File: src/rtl/mem_arbiter.sv
// Arbiter for the single shared RAM port between the instruction-miss (I) and data (D) cache paths.
// D has fixed priority; a streak counter forces an I grant after MAX_DSTREAK back-to-back D services.
module mem_arbiter #(
  parameter int ADDR_W      = 32,
  parameter int DATA_W      = 32,
  parameter int MAX_DSTREAK = 4
) (
  input  logic              CLK,
  input  logic              nRST,
  input  logic              iREN,
  input  logic [ADDR_W-1:0] iaddr,
  output logic              iwait,
  output logic [DATA_W-1:0] iload,
  input  logic              dREN,
  input  logic              dWEN,
  input  logic [ADDR_W-1:0] daddr,
  input  logic [DATA_W-1:0] dstore,
  output logic              dwait,
  output logic [DATA_W-1:0] dload,
  output logic              ramREN,
  output logic              ramWEN,
  output logic [ADDR_W-1:0] ramaddr,
  output logic [DATA_W-1:0] ramstore,
  input  logic [DATA_W-1:0] ramload,
  input  logic              ramready
);

  localparam int STREAK_W = (MAX_DSTREAK < 1) ? 1 : $clog2(MAX_DSTREAK + 1);
  localparam logic [STREAK_W-1:0] STREAK_MAX = STREAK_W'(MAX_DSTREAK);

  typedef enum logic [1:0] {
    IDLE    = 2'd0,
    SERVE_I = 2'd1,
    SERVE_D = 2'd2
  } state_t;

  state_t              state;
  state_t              nextState;
  logic [STREAK_W-1:0] dstreak;
  logic [STREAK_W-1:0] nextDstreak;

  logic dReq;
  logic forceI;

  assign dReq   = dREN | dWEN;
  assign forceI = (dstreak == STREAK_MAX);

  always_ff @(posedge CLK or negedge nRST) begin
    if (!nRST) begin
      state   <= IDLE;
      dstreak <= '0;
    end else begin
      state   <= nextState;
      dstreak <= nextDstreak;
    end
  end

  // Completion wins over a dropped request in the same cycle; a drop without ramready is an abort.
  always_comb begin
    nextState   = state;
    nextDstreak = dstreak;
    case (state)
      IDLE: begin
        if (iREN && (forceI || !dReq)) begin
          nextState = SERVE_I;
        end else if (dReq) begin
          nextState = SERVE_D;
        end
      end
      SERVE_I: begin
        if (ramready) begin
          nextState   = IDLE;
          nextDstreak = '0;
        end else if (!iREN) begin
          nextState = IDLE;
        end
      end
      SERVE_D: begin
        if (ramready) begin
          nextState = IDLE;
          if (!iREN) begin
            nextDstreak = '0;
          end else if (dstreak != STREAK_MAX) begin
            nextDstreak = dstreak + STREAK_W'(1);
          end
        end else if (!dReq) begin
          nextState = IDLE;
        end
      end
      default: begin
        nextState   = IDLE;
        nextDstreak = '0;
      end
    endcase
  end

  // RAM side is a pure function of the granted owner so enables follow the requester without delay.
  always_comb begin
    ramREN   = 1'b0;
    ramWEN   = 1'b0;
    ramaddr  = '0;
    ramstore = '0;
    iwait    = 1'b1;
    dwait    = 1'b1;
    case (state)
      SERVE_I: begin
        ramREN  = 1'b1;
        ramaddr = iaddr;
        iwait   = ~ramready;
      end
      SERVE_D: begin
        ramWEN   = dWEN;
        ramREN   = dREN & ~dWEN;
        ramaddr  = daddr;
        ramstore = dstore;
        dwait    = ~ramready;
      end
      default: begin
        ramREN = 1'b0;
      end
    endcase
  end

  assign iload = ramload;
  assign dload = ramload;

endmodule

File: config.mk
export PLATFORM = ihp-sg13g2
export DESIGN_NAME = mem_arbiter
export DESIGN_NICKNAME = d
export VERILOG_FILES = /design/src/rtl/mem_arbiter.sv
export SDC_FILE = /design/constraint.sdc
export NUM_CORES = 1
export LEC_CHECK = 0
export BUFFER_PORTS_ARGS = -buffer_cell sg13g2_buf_2
export CAP_MARGIN = 20
export CORE_MARGIN = 22
export CORE_UTILIZATION = 25
export DETAILED_ROUTE_END_ITERATION = 7
export PLACE_DENSITY_LB_ADDON = 0.3
export SLEW_MARGIN = 20
export SYNTH_ARGS = -nofsm -noshare
export SYNTH_HDL_FRONTEND = slang
export SYNTH_SLANG_ARGS = --single-unit
export TNS_END_PERCENT = 20
File: constraint.sdc
create_clock -name CLK -period 1.03 [get_ports CLK]
set_input_delay 0.206 -clock CLK [delete_from_list [all_inputs] [get_ports CLK]]
set_output_delay 0.206 -clock CLK [all_outputs]
set_load 0.02 [all_outputs]
* After elaboration in Yosys (flattened, before gate mapping)
Index checks and enable logic that the tools add are counted.
** Operators by class
- Equality and inequality tests :: 10
- Add/subtract/negate cells :: 1
- Reductions and logical operators :: 6
- Multiplexer cells :: 18
- Bitwise gates (word level) :: 5
** Operator list (count)
- $pmux 32 s2 :: 1
- $mux 32 :: 1
- $ne 3x3->1 const B :: 5
- $mux 2 :: 6
- $mux 3 :: 4
- $pmux 3 s3 :: 1
- $pmux 2 s3 :: 1
- $ne 2x2->1 const B :: 2
- $reduce_and 4->1 :: 1
- $add 3x1->3 const B :: 1
- $eq 3x3->1 const B :: 1
- $mux 1 :: 3
- $not 1->1 :: 3
- $reduce_and 3->1 :: 1
- $eq 2x1->1 const B :: 1
- $eq 2x2->1 const B :: 1
- $logic_not 2->1 :: 1
- $pmux 1 s2 :: 1
- $and 1x1->1 :: 1
- $logic_and 1x1->1 :: 1
- $logic_not 1->1 :: 1
- $logic_or 1x1->1 :: 1
- $or 1x1->1 :: 1
** Storage, ports and cells
- Word-level logic and storage cells :: 42
- Input bits :: 134
- Output and inout bits :: 132
- Bits in registers :: 5

* Logic depth before layout (Yosys ltp)
Gate-level depths: netlist of the first run.
- Depth in word-level cells :: 6
- Mapped depth :: 6
- Gate-level depth less buffers :: 4

* Worst setup path before layout of the first run
No wires, ideal clock.
- Path kind :: register to output
- Start point :: register state[1]
- End point :: output port ramstore[0]
- Path buffers :: 3
- Cell stages (with the launch flop) :: 6
- Arrival time :: 0.716 ns
- Setup slack :: 0.108 ns
- Cell sequence :: dfrbpq_1 nor2b_2 buf_8 buf_8 buf_4 and2_1
** On the way
- Cells in the longest elaborated chain, start to end :: 2
** RTL lines
- from (decl) :: RTL line 37 : state_t state;
- from (signal assigned) :: RTL line 53 : state <= nextState;
- $eq 2x2->1 :: RTL line 105 : case (state)
- $mux 32 :: RTL line 105
- to (decl) :: RTL line 23 : output logic [DATA_W-1:0] ramstore,
No other way between the ends.

* Worst setup path after layout of the first run
- Start point :: register state[1]
- End point :: output port ramaddr[2]
** On the way
- Cells in the longest elaborated chain, start to end :: 2
- Elaborated cells between the ends (all ways) :: 3
- Classes of those cells :: 2 x eq/ne; 1 x mux
** RTL lines
- $eq 2x2->1 or $eq 2x1->1 (tied branches) :: RTL line 105
- $pmux 32 s2 (*) :: RTL line 105
- to (decl) :: RTL line 22 : output logic [ADDR_W-1:0] ramaddr,
Mark *: on every way between the ends. The rest lies on a longest branch, timed or not.

==> results of run 1 <==
[cell type report]
class	count	area, µm²
clock buffer	3	43.5
sequential	5	249
multi-input combinational	96	943
fill	487	3970
timing repair buffer	197	2490
clock inverter	1	5.44
inverter	34	189
[worst paths after layout]
check                           start          to  slack, ps  cells after the start
setup / recovery             state[1]  ramaddr[2]       -100                      6
hold / removal                   iREN    state[0]        230                      3
setup reg to reg             state[1]  dstreak[0]         80                      6
hold reg to reg            dstreak[1]  dstreak[1]        310                      1
max in group asynchronous        nRST  dstreak[0]        730                      1
min in group asynchronous        nRST    state[0]        270                      1
[synth_stat cells (2+ instances only)]
cell type	count	area (µm²)
and2_1	35	318
o21ai_1	7	63.5
a22oi_1	32	347
buf_4	4	58.1
buf_2	4	36.3
buf_8	6	142
dfrbpq_1	5	245
nand2_1	3	21.8
buf_1	64	464
nand2b_1	2	18.1
inv_1	34	185
nor3_1	2	18.1
a21oi_1	4	36.3
nor2_1	3	21.8
nor2b_1	2	18.1
[power groups by stage]
stage	clock network [µW]	logic (µW)	registers [µW]
after floorplan	0	695	336
after global placement	0	1030	339
after detailed placement	0	1030	342
after CTS	163	1260	340
after global routing	171	1470	342
final	159	1390	339
[timing repair]
action,CTS,global route
setup buffers,5,1
resized for setup,36,26
setup endpoints to repair,68,68
pin swaps,14,14
[worst reg2reg max path: stages, from the launching register on]
cell	delay [ps]
dfrbpq_2	180
nor2b_2	160
buf_8	130
buf_2	90
nand2_2	70
nand2b_1	100
o21ai_1	90
[cells by family (layout without fill, tap and decap cells)]
group | count (synthesis) | after routing
AOI/OAI and AO/OA | 44 | 44
buffers and inverters | 112 | 235
DFF | 5 | 5
and+or+nand+nor | 52 | 52
[metrics by stage]
stage | utilization, % | std cells | TNS (ps) | cell area, µm²
4_1_cts | 46.0 | 335 | -5160 | 3630
3_3_place_gp | 40.1 | 326 | -110 | 3160
6_report | 49.7 | 336 | -4240 | 3920
5_1_grt | 49.7 | 336 | -7540 | 3920
2_1_floorplan | - | 213 | 0 | 2060
3_5_place_dp | 40.1 | 326 | -244 | 3160
[state kept, by name, summed over array words and instances, names as in the netlist]
register / count
state: 2
dstreak: 3
[cells in the final DEF (no fill, tap or decap)]
master / count
buf_2: 142
nor4_1: 1
dfrbpq_1: 3
a22oi_1: 32
buf_4: 3
nor3_1: 2
o21ai_1: 7
and2_1: 33
nand2_2: 1
nand3_1: 1
a21o_1: 1
or3_1: 1
nand4_1: 1
buf_16: 3
nor2_1: 3
inv_1: 33
dfrbpq_2: 2
nor2b_2: 2
inv_2: 2
nand2_1: 2
a21oi_1: 4
and2_2: 2
buf_1: 10
nand2b_1: 2
buf_8: 42
nor2b_1: 1
[metal layers]
metal	wire length [µm]	global-route usage (%)	share of wire (%)
Metal5	0	0	0
Metal2	6120	19.1	64
Metal3	3150	8.60	33
Metal4	265	0.713	2.8
==> reports/qor.csv, run 1 <==
metric;value;unit
status;complete, but fails checks;
violations;negative setup slack;
required;820;ps
drive_gt1_share;59.2;%
crit_type;reg -> out;
leakage;0.293;µW
grtUsageTotal;6.74;%
hold_ws;230;ps
setup_ws;-97.5;ps
drcViolationCount;0;
cp-end-kind;output port;
drv_cap;0;
ys_warn_count;1;
path_cells;nor2b_2 -> buf_8 -> buf_8 -> a22oi_1 -> inv_1 -> buf_8;
worstPathArrival;920;ps
p_switching;668;µW
first_global_vias;1603;
finalSetupViolCount;66;
clock_path_buffers;2;
num-nets-final;471;
first_pass_iters;4;
seq_area_frac_synth;11.9;%
synthCells;213;
clkPwrFrac;8.4;%
start_kind;flop;
htreeDepth;1;
dr_total_vias;1553;
hp-class;in -> reg;
cts-root-buf;buf_4;
mappedNetlistNets;347;
vdd_drop_max;2.54;mV
cts_made_buffers;3;
portBuffers;169;
fmax;0.887;GHz
drt_wl_total;9.54;mm
start_util;26.2;%
clock_sinks;5;
crit_top_cell;buf_8;
rows;23;
slowest_stage;dfrbpq_2;
drv_fanout;0;
grt_first_pass_wirelength;12.7;mm
place_ws;-28.9;ps
cp_num_buf_inv;4;
insertion_delay;160;ps
netlist_area;2060;µm²
slew_headroom;94.7;%
power;1890;µW
crit_fanout;8;
final_hold_viol_count;0;
die_w;135;µm
worst_path_dominant_cell_family;buffers and inverters;
ys_ff_latch;5;
internal-power;1220;µW
synth_cell_types;21;
synth_xor_area_share;0;%
synth_comb_area_leader;buffers and inverters;
n_antenna_cell;0;
wire_per_inst;28.4;µm
synthToLayoutAreaGrowth;89.9;%
min_period_over_period;109;%
grt_max_degree;9;
core-area;7890;µm²
p_comb_share;73.6;%
tritoncts;built;
cpPeakStageDelay;180;ps
place.gp.congestion;0.583;
seq_power_share;18.0;%
worstMarginPinSlew;132;ps
grt_overflow;0;
synth.avg_cell_area;9.69;µm²
finalCriticalPeriod;1130;ps
die_h;135;µm
synth_flop_cell;dfrbpq_1;
finClkSkew;1.67;ps
boundaryPins;266;
antenna_left;0;
die_area;18200;µm²
taps;0;
antenna_found_initial;0;
dp_hpwl;8.31;mm
synthMuxAreaShare;0;%
rsz0062_at_grt;true;
synth-compound-area-share;22.3;%
vias_per_cell;4.62;
synth_simple_gate_area_share;22.9;%
slew_viol_final;0;
power.density;482;nW/µm²
switching_share;35.4;%
drt_iter0_drc;74;
clk_pin_slew;30;ps
hold_buffers;0;
Note: power is estimated with default switching activity, not from simulation.
==> inputs of run 2 (changes only) <==
--- a/config.mk
+++ b/config.mk
@@ -5,6 +5,7 @@
 export SDC_FILE = /design/constraint.sdc
 export NUM_CORES = 1
 export LEC_CHECK = 0
+export ABC_AREA = 1
 export BUFFER_PORTS_ARGS = -buffer_cell sg13g2_buf_2
 export CAP_MARGIN = 20
 export CORE_MARGIN = 22
==> run 2 against run 1 <==
The run still ends with negative setup slack unresolved. Non-clock buffer count up 7. Cell count rose by 16%. Flip-flop and latch count is the same. Critical endpoint is now ramaddr[0]. Combinational power up 83%. Critical path depth stayed put. Hold slack improved by 31 ps. Clock power about the same. Die area up 3.6%. Routed wire length increased by 1.1%.
==> reports/qor.csv, run 2 <==
metric;value;unit;change
status;complete, but fails checks;;
violations;negative setup slack;;
synth_cell_types;18;;-14%
mappedNetlistNets;389;;+12%
num-nets-final;524;;+11%
synth_area_leaders;buf_1, o21ai_1, nand2_1;;
min_from;iREN;;
drt_iter0_drc;59;;-20%
required;820;ps;about the same
slew_headroom;94.9;%;+0.15 points
crit_type;reg -> out;;
leakage;0.316;µW;+7.8%
die_area;18800;µm²;+3.6%
final_cell_mix;buf_2, inv_1, o21ai_1;;
drive_gt1_share;57.3;%;-1.9 points
htreeDepth;1;;unchanged
post-place-cells;375;;+15%
min_period_over_period;111;%;+1.1 points
setup_ws;-109;ps;-11.6 ps
cp-end-kind;output port;;
antenna_found_initial;0;;unchanged
synth.avg_cell_area;8.52;µm²;-12%
grt_overflow;0;;unchanged
ys_warn_count;1;;unchanged
portBuffers;169;;unchanged
hold_buffers;0;;unchanged
fmax;0.878;GHz;-1.0%
synthCells;255;;+20%
die_w;137;µm;+1.8%
drt_wl_total;9.65;mm;+1.1%
clk_pin_slew;30;ps;about the same
grt_max_degree;9;;unchanged
final_hold_viol_count;0;;unchanged
drcViolationCount;0;;unchanged
grt_first_pass_wirelength;13.5;mm;+6.3%
synth_flop_cell;dfrbpq_1;;
grtUsageTotal;6.50;%;-0.23 points
largestRegisters;dstreak x3, state x2;;
crit_fanout;6;;-2
place.gp.congestion;0.619;;+6.2%
rsz0062_at_grt;true;;
drv_cap;0;;unchanged
worstPathArrival;930;ps;about the same
synth_most_common_cell;buf_1;;
cts_made_buffers;3;;unchanged
rr_startpoint;state[0];;
start_util;25.7;%;-0.43 points
finClkSkew;0.778;ps;-0.889 ps
synth.top_cell.area_share;22.0;%;-0.49 points
n_antenna_cell;0;;unchanged
synth_common_cells;buf_1, nand2_1, inv_1;;
largest_reg_flops;3;;unchanged
taps;0;;unchanged
finalCriticalPeriod;1140;ps;+11.6 ps
rows;24;;+4.3%
antenna_left;0;;unchanged
layout.cells.non_filler;389;;+16%
synth_top_area_cell;buf_1;;
tritoncts;built;;
insertion_delay;150;ps;about the same
top_register;dstreak;;
cts-root-buf;buf_4;;
vdd_drop_max;10.3;mV;+300%
core-area;8450;µm²;+7.1%
clock_sinks;5;;unchanged
drv_fanout;0;;unchanged
synthToLayoutAreaGrowth;81.6;%;
seq_area_frac_synth;11.3;%;-0.61 points
netlist_area;2170;µm²;+5.4%
ys_ff_latch;5;;unchanged
finalSetupTns;-4310;ps;-66.4 ps
first_pass_iters;4;;unchanged
wire_per_inst;24.8;µm;-13%
power.density;779;nW/µm²;+62%
clock_path_buffers;2;;unchanged
boundaryPins;266;;unchanged
start_kind;flop;;
place_ws;50.5;ps;+79.4 ps
die_h;137;µm;+1.8%
final_common_cell;buf_2;;
crit_path_start;state[0];;
slew_viol_final;0;;unchanged
hp-class;in -> reg;;
power;3070;µW;+63%
vias_per_cell;4.42;;-4.4%
first_global_vias;1829;;+14%
dr_total_vias;1719;;+11%
dp_hpwl;8.38;mm;+0.90%
worstMarginPinSlew;129;ps;-3.67 ps
finalSetupViolCount;63;;-4.5%
## run 2: cell families after synthesis
logic type | Yosys count | share of synthesized area [%]
AO/OA/AOI/OAI | 39 | 16.3
XOR/XNOR | 1 | 0.668
buffers and inverters | 114 | 35.7
flip-flops | 5 | 11.3
AND/OR/NAND/NOR | 96 | 36.1
## run 2: repair_timing
action,4_1_cts,5_1_grt
setup buffers,6,4
resized for setup,30,30
setup endpoints to repair,60,68
pin swaps,2,2
## run 2: where the power goes
group	internal, µW	switching [µW]	total [µW]
sequential	338	29.4	368
combinational	1230	1320	2550
clock	109	52.1	161
total	1680	1400	3070
## run 2: per-stage QoR
stage | instance area [µm²] | utilization (%) | hold WS (ps)
6_report | 3950 | 46.7 | 261
5_1_grt | 3950 | 46.7 | 264
4_1_cts | 3670 | 43.5 | 261
3_5_place_dp | 3400 | 40.2 | 295
3_3_place_gp | 3400 | 40.2 | 291
2_1_floorplan | 2170 | - | 278
## run 2: worst paths after layout
path / endpoint / slack [ps] / depth (start not counted)
max: ramaddr[0] / -110 / 6
min: state[0] / 260 / 3
max reg2reg: dstreak[0] / 90 / 8
min reg2reg: dstreak[1] / 300 / 2
max in group asynchronous: dstreak[2] / 740 / 1
min in group asynchronous: dstreak[1] / 270 / 1
## run 2: layer usage
metal	vias up	wire length, µm	track usage (%)
Metal5	-	0	0
Metal4	0	87	0.270
Metal3	28	5170	12.6
Metal2	720	4390	13.2
Metal1	971	-	-
## run 2: worst max-delay path, stage by stage (launching register included)
cell      delay [ps]
dfrbpq_1         180
inv_2             50
nand2_2          120
buf_8            130
buf_8             70
o21ai_1           90
buf_2            130
## run 2: cell type report
cell class | instances | area, µm²
timing repair buffer | 204 | 2200
fill | 538 | 4500
clock buffer | 3 | 43.5
clock inverter | 1 | 5.44
sequential | 5 | 245
inverter | 40 | 220
multi-input combinational | 136 | 1240
